==> src/rtl/dadda_mul_pipe.sv <==
// Purpose: WIDTH x WIDTH unsigned Dadda multiplier, pipelined as PP-matrix / Dadda-reduce / CPA.
// Latency: 3 cycles from input transfer to out_valid; 1 result per cycle when out_ready stays high.
// Backpressure: valid/ready; holds up to 3 results, in_ready drops only when all stages are full and C stalls.
// Optional macro APPROX_LSB_EN: the lowest APPROX_COLS product columns become a carry-free OR of
// their partial products; all higher columns are summed exactly from their own partial products.
module dadda_mul_pipe #(
  parameter int WIDTH       = 8,
  parameter int OUT_WIDTH   = 2*WIDTH,
  parameter int APPROX_COLS = 4
) (
  input  logic                 clk,
  input  logic                 rst_n,
  input  logic                 in_valid,
  output logic                 in_ready,
  input  logic [WIDTH-1:0]     in1,
  input  logic [WIDTH-1:0]     in2,
  output logic                 out_valid,
  input  logic                 out_ready,
  output logic [OUT_WIDTH-1:0] out,
  output logic                 overflow,
  output logic [1:0]           in_flight
);

  // Product columns, per-column slot capacity, and length of the Dadda height table.
  localparam int NC   = 2*WIDTH;
  localparam int HMAX = WIDTH + 2;
  localparam int NSEQ = 8;

`ifdef APPROX_LSB_EN
  localparam int LOW_COLS = APPROX_COLS;
`else
  // Exact build: no column is approximated, whatever APPROX_COLS says.
  localparam int LOW_COLS = 0 * APPROX_COLS;
`endif

  typedef logic [WIDTH-1:0][WIDTH-1:0] ppmat_t;
  typedef logic [NC-1:0][HMAX-1:0]     colmat_t;

  // Reduces the partial-product matrix to two rows {row1,row0} with HA/FA cells.
  // Each pass targets the next lower Dadda height (2,3,4,6,9,13,...); a column is
  // compressed only as far as that target, using an HA when one bit too many remains.
  // Column heights depend only on WIDTH, so the loops describe a fixed network.
  function automatic logic [2*NC-1:0] dadda_reduce(input ppmat_t pp);
    colmat_t       cur;
    colmat_t       nxt;
    int            hc [NC];
    int            hn [NC];
    int            dseq [NSEQ];
    logic [NC-1:0] row0;
    logic [NC-1:0] row1;
    logic [NC-1:0] low_or;
    int            maxh;
    int            d;
    int            idx;
    int            rem;
    int            tot;
    logic          a;
    logic          b;
    logic          ci;
    cur    = '0;
    nxt    = '0;
    row0   = '0;
    row1   = '0;
    low_or = '0;
    for (int c = 0; c < NC; c++) begin
      hc[c] = 0;
      hn[c] = 0;
    end
    // Scatter pp[i][j] into column i+j; approximated columns collapse to an OR.
    for (int i = 0; i < WIDTH; i++) begin
      for (int j = 0; j < WIDTH; j++) begin
        if (i + j < LOW_COLS) begin
          low_or[i+j] = low_or[i+j] | pp[i][j];
        end else begin
          cur[i+j][hc[i+j]] = pp[i][j];
          hc[i+j] = hc[i+j] + 1;
        end
      end
    end
    dseq[0] = 2;
    for (int k = 1; k < NSEQ; k++) begin
      dseq[k] = (dseq[k-1] * 3) / 2;
    end
    for (int s = NSEQ - 1; s >= 0; s--) begin
      d    = dseq[s];
      maxh = 0;
      for (int c = 0; c < NC; c++) begin
        if (hc[c] > maxh) maxh = hc[c];
      end
      if (maxh > d) begin
        nxt = '0;
        for (int c = 0; c < NC; c++) hn[c] = 0;
        for (int c = 0; c < NC; c++) begin
          idx = 0;
          for (int it = 0; it < HMAX; it++) begin
            rem = hc[c] - idx;
            // Carries already landed in nxt[c] count towards this column's height.
            tot = rem + hn[c];
            if (tot > d && rem >= 2) begin
              a = cur[c][idx];
              b = cur[c][idx+1];
              if (tot == d + 1 || rem == 2) begin
                nxt[c][hn[c]] = a ^ b;
                hn[c] = hn[c] + 1;
                if (c + 1 < NC) begin
                  nxt[c+1][hn[c+1]] = a & b;
                  hn[c+1] = hn[c+1] + 1;
                end
                idx = idx + 2;
              end else begin
                ci = cur[c][idx+2];
                nxt[c][hn[c]] = a ^ b ^ ci;
                hn[c] = hn[c] + 1;
                if (c + 1 < NC) begin
                  nxt[c+1][hn[c+1]] = (a & b) | (a & ci) | (b & ci);
                  hn[c+1] = hn[c+1] + 1;
                end
                idx = idx + 3;
              end
            end
          end
          // Bits not consumed by a cell pass straight through.
          for (int k = 0; k < HMAX; k++) begin
            if (k >= idx && k < hc[c]) begin
              nxt[c][hn[c]] = cur[c][k];
              hn[c] = hn[c] + 1;
            end
          end
        end
        cur = nxt;
        for (int c = 0; c < NC; c++) hc[c] = hn[c];
      end
    end
    // Approximated columns hold no reduced bits, so the OR drops into row0 without overlap.
    for (int c = 0; c < NC; c++) begin
      row0[c] = cur[c][0] | low_or[c];
      row1[c] = cur[c][1];
    end
    return {row1, row0};
  endfunction

  logic          v_a, v_b, v_c;
  logic          adv_a, adv_b, adv_c;
  logic          in_fire, out_fire;
  ppmat_t        pp_a;
  logic [NC-1:0] row0_b, row1_b;
  logic [2*NC-1:0] reduced;
  logic [NC-1:0] sum_c;
  logic          ovf_next;

  // A stage moves when it is empty or its successor moves; C moves when empty or drained.
  assign adv_c     = !v_c || out_ready;
  assign adv_b     = !v_b || adv_c;
  assign adv_a     = !v_a || adv_b;
  assign in_ready  = adv_a;
  assign out_valid = v_c;
  assign in_fire   = in_valid && in_ready;
  assign out_fire  = v_c && out_ready;

  assign reduced = dadda_reduce(pp_a);
  assign sum_c   = row0_b + row1_b;

  if (OUT_WIDTH < NC) begin : g_ovf
    assign ovf_next = |sum_c[NC-1:OUT_WIDTH];
  end else begin : g_no_ovf
    assign ovf_next = 1'b0;
  end

  // Stage valid bits; reset drops every in-flight transaction.
  always_ff @(posedge clk) begin
    if (!rst_n) begin
      v_a <= 1'b0;
      v_b <= 1'b0;
      v_c <= 1'b0;
    end else begin
      if (adv_a) v_a <= in_valid;
      if (adv_b) v_b <= v_a;
      if (adv_c) v_c <= v_b;
    end
  end

  // Stage A: capture the partial-product matrix pp[i][j] = in1[j] & in2[i].
  always_ff @(posedge clk) begin
    if (in_fire) begin
      for (int i = 0; i < WIDTH; i++) begin
        pp_a[i] <= in1 & {WIDTH{in2[i]}};
      end
    end
  end

  // Stage B: capture the two reduced rows.
  always_ff @(posedge clk) begin
    if (adv_b && v_a) begin
      {row1_b, row0_b} <= reduced;
    end
  end

  // Stage C: final add, truncate, flag lost high bits; held while the consumer stalls.
  always_ff @(posedge clk) begin
    if (!rst_n) begin
      out      <= '0;
      overflow <= 1'b0;
    end else if (adv_c && v_b) begin
      out      <= sum_c[OUT_WIDTH-1:0];
      overflow <= ovf_next;
    end
  end

  // Occupancy: +1 on accept, -1 on drain, unchanged when both happen together.
  always_ff @(posedge clk) begin
    if (!rst_n) begin
      in_flight <= 2'd0;
    end else begin
      case ({in_fire, out_fire})
        2'b10:   in_flight <= in_flight + 2'd1;
        2'b01:   in_flight <= in_flight - 2'd1;
        default: in_flight <= in_flight;
      endcase
    end
  end

endmodule
==> config.mk <==
export PLATFORM = asap7
export DESIGN_NAME = dadda_mul_pipe
export DESIGN_NICKNAME = d
export VERILOG_FILES = /design/src/rtl/dadda_mul_pipe.sv
export SDC_FILE = /design/constraint.sdc
export NUM_CORES = 1
export LEC_CHECK = 0
export BUFFER_PORTS_ARGS = -buffer_cell BUFx2_ASAP7_75t_R
export CAP_MARGIN = 20
export CORE_ASPECT_RATIO = 1.4
export CORE_MARGIN = 1.2
export CORE_UTILIZATION = 50
export CORNER = TC
export DETAILED_ROUTE_END_ITERATION = 8
export PLACE_DENSITY = 0.78
export SETUP_SLACK_MARGIN = 10.0
export SLEW_MARGIN = 25
export SYNTH_ARGS = -nofsm -noshare
export SYNTH_HDL_FRONTEND = slang
export SYNTH_SLANG_ARGS = --single-unit
==> constraint.sdc <==
# times in ps, capacitances in fF
create_clock -name clk -period 1100 [get_ports clk]
set_input_delay 165 -clock clk [delete_from_list [all_inputs] [get_ports clk]]
set_output_delay 165 -clock clk [all_outputs]
set_load 0.5 [all_outputs]
==> impl_metrics.ini, run 1 <==
[critical_path]
arrival_ps = 260
cp-startpoint = out_ready
reg2reg_from = pp_a[15]
cp_num_buf_inv = 2
crit_family = simple AND/OR/NAND/NOR gates
crit_path_max_incr_delay_ps = 50
cp_common_cell = BUFx2
path_class = in -> out
worst_path_max_delay_cell = OR4x1
critPathRequiredTime_ps = 935
cp_max_fo = 4
cp-start-kind = primary input
cp-end-kind = output port
crit_path_cell_trace = BUFx2 > OR4x1 > BUFx2

[clocking]
cts_buffer_depth = 2
cts_tree = built
cts_root_buf = BUFx4
cts.sinks = 114
htreeDepth = 4
cts_buffers = 17
post_cts_resized = 0
postCtsSetupBuffers = 0
clkLatencyLatePin_ps = 83
clkTransAtPathRegs_ps = 14
hold_buffers = 0

[sta]
post-route-period-util_pct = 38.6
worst_pin_slew_ps = 238
fmax_mhz = 2350
setup_violations = 0
fin_tns_setup_ps = 0
slew_headroom_pct = 25.6
maxSlewViolCount = 0
fin_crit_ps = 425
clock_skew_ps = 5.66
rsz0062_at_grt = false
hold_violations = 0

[final_layout]
diodes = 0
drive_gt1_share_pct = 26.6
multi_input_area_um2 = 41.2
regArea_um2 = 33.2
post-route-util_pct = 57.6
fillers = 798
final_common_cell = INVx1
layout.nets = 720
area_growth_pct = 12.5
final_cell_mix = INVx1 (121), DFFHQNx1 (114), AO21x1 (81)

[routing]
m2_length_um = 486
routed_via_density = 6.37
wl_m4_um = 88
drc = 0
dr.pass1.iters = 3
dr_total_vias = 5006
wl_m3_um = 684
drtIter0Drc = 190
top_layer_used = M5
wirelength_mm = 1.29
postRouteAntennaNets = 0
wl_per_cell_um = 1.64

[die]
die_area_um2 = 231
die_y_um = 17.5
die_w_um = 13.2
core_area_um2 = 160
pin_count = 41
start_util_pct = 51.2
rows = 55

[yosys]
synthCells = 629
yosysUniqueCellTypes = 32
seq_area_frac_synth_pct = 40.7
synth_fp_nets = 686
ys_ff_latch = 114
yosys_warnings = 1
syn-cell-area_um2 = 81.7
postSynthAreaPerCell_um2 = 0.130

[job]
cap_violations = 0

[place]
place.gp.congestion = 0.512
port_buffers = 39
place_hpwl_um = 958

[grt]
grt_max_degree = 67
grt_usage_pct = 7.03
grt_pass1_vias = 4777
overflow = 0
grt_pass1_wl_mm = 2.16

[min_path]
worstHoldPathType = reg -> reg
worstHoldStart = out[15]

[outcome]
status = completed

[pwr]
powerDensity_mw_per_mm2 = 5030
leakagePower_nw = 75.2
ir_drop_v = 0.00225
p_total_w = 0.000462
-- cell usage after synthesis --
master,count,area (um2)
OR2x2,11,0.962
OAI21x1,3,0.350
NOR2x1,18,1.57
OA31x2,2,0.437
XNOR2x2,14,2.25
OA222x2,1,0.175
AND2x2,20,1.75
OA21x2,17,1.74
NOR2x2,1,0.146
NAND3x1,1,0.160
DFFHQNx1,114,33.2
AND4x1,3,0.306
NOR3x1,1,0.160
FAx1,37,7.55
NAND2x1,24,2.10
AND3x1,69,6.04
XOR2x2,16,2.57
OA211x2,13,1.52
AOI21x1,10,1.17
OA22x2,4,0.583
OR3x1,6,0.525
BUFx3,7,0.612
AO32x1,1,0.117
TIELOx1,1,0.0437
OR4x1,3,0.306
MAJx2,9,1.18
AO21x1,81,7.09
BUFx2,18,1.31
AO221x1,1,0.146
OR5x1,1,0.117
INVx1,121,5.29
AOI221x1,1,0.204
-- per-stage QoR --
stage               area (um2)  hold slack, ps  setup slack, ps  std cells
floorplan                 81.7            58.4              713        629
global placement          85.9            62.7              651        754
detailed placement        85.9            62.8              647        754
CTS                       91.9            63.2              675        786
global route              91.9            66.0              672        786
finish                    91.9            62.8              675        786
-- worst register-to-register path: cells and delay by family (launching register included) --
kind	cells	stage delay, ps
AOI/OAI and AO/OA	1	28
DFF	1	48
adders and majority gates	4	290
buffers and inverters	1	21
-- kinds of logic after synthesis --
kind of cell               after synthesis  synth area share, %
and+or+nand+nor                        158                 17.3
buffers and inverters                  146                 8.83
AOI/OAI and AO/OA                      134                 16.5
DFF                                    114                 40.7
adders and majority gates               46                 10.7
xor gates and xnor gates                30                 5.89
other                                    1               0.0535
-- path summary, 6_finish.rpt --
check,to,slack (ps),cells after the start
hold reg to reg,out[15],63,1
setup reg to reg,row1_b[8],705,6
setup / recovery,in_ready,675,3
hold / removal,out[15],63,1
-- registers in the layout, indices dropped and copies added, names as in the netlist --
signal	flops
out	16
in_flight	2
row0_b	15
pp_a	64
v_b	1
out_valid	1
row1_b	14
v_a	1
-- layout make-up --
| cell class | instances | share of cell area (%) |
|---|---|---|
| Clock buffer | 29 | 6.31 |
| Sequential cell | 114 | 36.2 |
| Inverter | 121 | 5.76 |
| Clock inverter | 3 | 0.238 |
| Tap cell | 110 | 3.49 |
| Multi-Input combinational cell | 368 | 44.8 |
| Timing Repair Buffer | 40 | 3.19 |
| Tie cell | 1 | 0.0476 |
-- per-layer routing --
| layer | vias to the layer above | GRT usage, % |
|---|---|---|
| M2 | 2751 | 14.5 |
| M1 | 2008 | - |
| M7 | - | 0 |
| M5 | 0 | 2.05 |
| M3 | 212 | 15.1 |
| M6 | 0 | 0 |
| M4 | 35 | 2.32 |
-- where the power goes --
| group | internal, W | switching [W] |
|---|---|---|
| combinational | 0.0000743 | 0.0000609 |
| clock | 0.000109 | 0.0000515 |
| sequential | 0.000149 | 0.0000182 |
| total | 0.000332 | 0.000131 |
No activity file was read; power rests on OpenSTA's default activity.
==> run 2, diff against run 1 <==
clock period = 420 ps   (was 1100 ps; I/O delays follow)
==> impl_metrics.ini, run 2 (synthesis gave the netlist of run 1 again) <==
[pwr]
powerDensity_mw_per_mm2 = 12600
switchingPower_w = 0.000341
switching_share_pct = 29.6
clkPwrFrac_pct = 31.2
leakagePower_nw = 73.9
internal_power_w = 0.000809
p_seq_share_pct = 38.0
ir_drop_v = 0.00441
p_comb_share_pct = 30.8

[grt]
grt_max_degree = 65
grt_usage_pct = 7.30
overflow = 0
grt_pass1_wl_mm = 2.25
grt_busiest_layer = M3
use_m2_pct = 15.0
global_route.usage.m4_pct = 2.39
grt_pass1_vias = 4885
grtUsagem3_pct = 15.9

[sta]
maxSlewViolCount = 0
holdWs_ps = 8.61
post-route-period-util_pct = 89.5
hold_violations = 0
rsz0062_at_grt = false
setup_violations = 0
worst_pin_slew_ps = 184
fmax_mhz = 2660
clock_skew_ps = 6.35
fin_tns_setup_ps = 0
slew_headroom_pct = 42.5
fin_crit_ps = 376

[routing]
drtIter0Drc = 113
dr_total_vias = 5005
postRouteAntennaNets = 0
wirelength_mm = 1.34
routed_via_density = 6.35
dr.pass1.iters = 3
drc = 0
wl_per_cell_um = 1.70

[critical_path]
cp-startpoint = pp_a[22]
critPathRequiredTime_ps = 495
cp-start-kind = flop
arrival_ps = 451
path_class = reg -> reg
cp-end-kind = flop
reg2reg_from = pp_a[22]
cp_max_fo = 2

[clocking]
hold_buffers = 0
clkTransAtPathRegs_ps = 14
post_cts_resized = 0
cts_buffers = 17
cts_buffer_depth = 2
cts.sinks = 114
cts_root_buf = BUFx4
postCtsSetupBuffers = 0
htreeDepth = 4
cts_tree = built
clkLatencyLatePin_ps = 83

[die]
die_y_um = 17.5
die_area_um2 = 231
die_w_um = 13.2
start_util_pct = 51.2
pin_count = 41
rows = 55
core_area_um2 = 160

[final_layout]
top_register = pp_a
largest_reg_flops = 64
final_common_cell = INVx1
diodes = 0
post-route-util_pct = 57.2
layout.nets = 722
area_growth_pct = 11.7
drive_gt1_share_pct = 26.8
final_cell_mix = INVx1 (121), DFFHQNx1 (114), AO21x1 (81)

[job]
cap_violations = 0

[place]
place.gp.congestion = 0.539
place_hpwl_mm = 1.00
port_buffers = 39

[min_path]
worstHoldPathType = in -> reg
worstHoldStart = in_valid

[outcome]
status = completed
## run 2: metrics by stage
step	instances	setup slack (ps)	cell area, um2	total power (W)
detailed placement	756	41.0	86.2	0.000802
CTS	788	40.1	91.2	0.00116
finish	788	44.0	91.2	0.00115
floorplan	629	61.2	81.7	0.000764
global route	788	20.3	91.2	0.00119
global placement	756	52.9	86.2	0.000797
## run 2: worst max-delay path, cell delays in order (launching register included)
cell,delay [ps]
DFFHQNx1,48
INVx1,20
FAx1,69
FAx1,71
FAx1,77
FAx1,56
AO21x1,27
## run 2: area by class of cell
cell class | instances | area, um2
clock buffer | 25 | 4.56
clock inverter | 7 | 0.510
tie | 1 | 0.0437
multi-input combinational | 368 | 41.2
fill | 785 | 68.4
inverter | 121 | 5.29
timing repair buffer | 42 | 3.16
tap | 110 | 3.21
sequential | 114 | 33.2
## run 2: worst paths after layout
check	endpoint	depth (start not counted)	slack, ps
min reg2reg	out[15]	1	61
max reg2reg	row1_b[8]	6	44
min	v_a	2	9
max	row1_b[8]	6	44
## run 2: power by group through the flow
stage          registers, W  logic (W)  clock network, W
6_report           0.000437   0.000354          0.000359
3_3_place_gp       0.000445   0.000351                 0
5_1_grt            0.000441   0.000373          0.000373
2_1_floorplan      0.000441   0.000322                 0
3_5_place_dp       0.000447   0.000355                 0
4_1_cts            0.000438   0.000356          0.000361
## run 2: layer usage
metal	vias to the layer above	wire length (um)
M1	2013	-
M2	2747	497
M3	204	717
M4	41	88
M5	0	34
M6	0	0
M7	-	0
==> run 3, diff against run 2 <==
CORE_UTILIZATION = 35   (was 50)
PLACE_DENSITY = 0.61   (was 0.78)
==> impl_metrics.ini, run 3 (synthesis gave the netlist of run 1 again) <==
[outcome]
status = completed

[place]
dp_slack_ps = 39.3
port_buffers = 39
place_hpwl_mm = 1.05
place.gp.congestion = 0.534
place_inst = 777

[critical_path]
path_class = reg -> reg
worstRegToRegCells = 6
reg2reg_setup_slack_ps = 39
r2r-end = row1_b[8]
reg2reg_from = pp_a[15]
cp-start-kind = flop
cp-end-kind = flop
critPathRequiredTime_ps = 494
cp_max_fo = 2
arrival_ps = 454

[clocking]
htreeDepth = 4
cts_root_buf = BUFx4
cts_tree = built
cts_buffer_depth = 2
cts_buffers = 17
postCtsSetupBuffers = 0
hold_buffers = 0
cts.sinks = 114
clkLatencyLatePin_ps = 83
clkTransAtPathRegs_ps = 13
post_cts_resized = 0

[die]
die_w_um = 15.3
start_util_pct = 35.7
die_y_um = 20.5
rows = 66
pin_count = 41
core_area_um2 = 229
die_area_um2 = 314

[min_path]
hold_depth = 2
hold_end = v_a
worstHoldPathType = in -> reg
worstHoldStart = in_valid

[routing]
wl_m4_um = 80
drtIter0Drc = 95
routed_via_density = 6.10
postRouteAntennaNets = 0
wirelength_mm = 1.41
wl_per_cell_um = 1.74
drc = 0
dr_total_vias = 4931
m2_length_um = 564
dr.pass1.iters = 3
wl_m3_um = 724

[final_layout]
drive_gt1_share_pct = 26.7
diodes = 0
largest_reg_flops = 64
post-route-util_pct = 40.6
layout.nets = 721
final_common_cell = INVx1
area_growth_pct = 13.7
final_cell_mix = INVx1 (121), DFFHQNx1 (114), AO21x1 (81)
top_register = pp_a
fin_cells = 809

[pwr]
p_seq_share_pct = 35.7
powerDensity_mw_per_mm2 = 13200
ir_drop_v = 0.00344
switching_share_pct = 28.0
p_comb_share_pct = 29.0
internal_power_w = 0.000880
switchingPower_w = 0.000343
leakagePower_nw = 75.7
clkPwrFrac_pct = 35.2

[grt]
overflow = 0
grt_pass1_vias = 4905
grt_pass1_wl_mm = 2.36
grt_usage_pct = 5.83
grt_max_degree = 65

[sta]
fin_crit_ps = 381
fmax_mhz = 2630
rsz0062_at_grt = false
holdWs_ps = 10.1
fin_tns_setup_ps = 0
setup_slack_ps = 39.1
maxSlewViolCount = 0
post-route-period-util_pct = 90.7
worst_pin_slew_ps = 179
hold_violations = 0
setup_violations = 0
clock_skew_ps = 6.33
slew_headroom_pct = 44.1

[job]
cap_violations = 0
## run 3: how the worst max path moves through the flow
stage,slack [ps],cells after the start,startpoint,to
final,39,6,pp_a[15],row1_b[8]
after global routing,21,6,pp_a[22],row1_b[8]
after CTS,35,6,pp_a[22],row1_b[8]
after detailed placement,39,6,pp_a[22],row1_b[8]
after global placement,51,6,pp_a[22],row1_b[8]
after floorplan,61,11,row0_b[2],out[15]
## run 3: layer usage
layer | up-vias | GRT usage, % | share of wire, %
M7 | - | 0 | 0
M6 | 0 | 0 | 0
M2 | 2712 | 12.8 | 40
M1 | 2009 | - | -
M5 | 0 | 1.73 | 2.6
M3 | 181 | 12.1 | 51
M4 | 29 | 1.68 | 5.7
## run 3: critical path: stages, from the launching register on
cell	delay, ps
DFFHQNx1	48
INVx1	20
FAx1	72
FAx1	75
FAx1	77
FAx1	55
AO21x1	27
## run 3: through the flow
step | total power (W) | cell area [um2]
floorplan | 0.000764 | 81.7
global placement | 0.000800 | 86.7
detailed placement | 0.000804 | 86.7
CTS | 0.00123 | 92.9
global route | 0.00126 | 92.9
finish | 0.00122 | 92.9
## run 3: area by class of cell
type,count,area [um2]
Tap cell,132,3.85
Clock buffer,30,6.01
Sequential cell,114,33.2
Fill cell,1066,136
Timing Repair Buffer,41,3.08
Tie cell,1,0.0437
Clock inverter,2,0.175
Inverter,121,5.29
Multi-Input combinational cell,368,41.2
## run 3: power groups by stage
stage,clock (W),combinational [W],sequential (W)
5_1_grt,0.000446,0.000374,0.000441
3_5_place_dp,0,0.000357,0.000447
4_1_cts,0.000435,0.000358,0.000438
3_3_place_gp,0,0.000354,0.000446
2_1_floorplan,0,0.000322,0.000441
6_report,0.000431,0.000355,0.000437
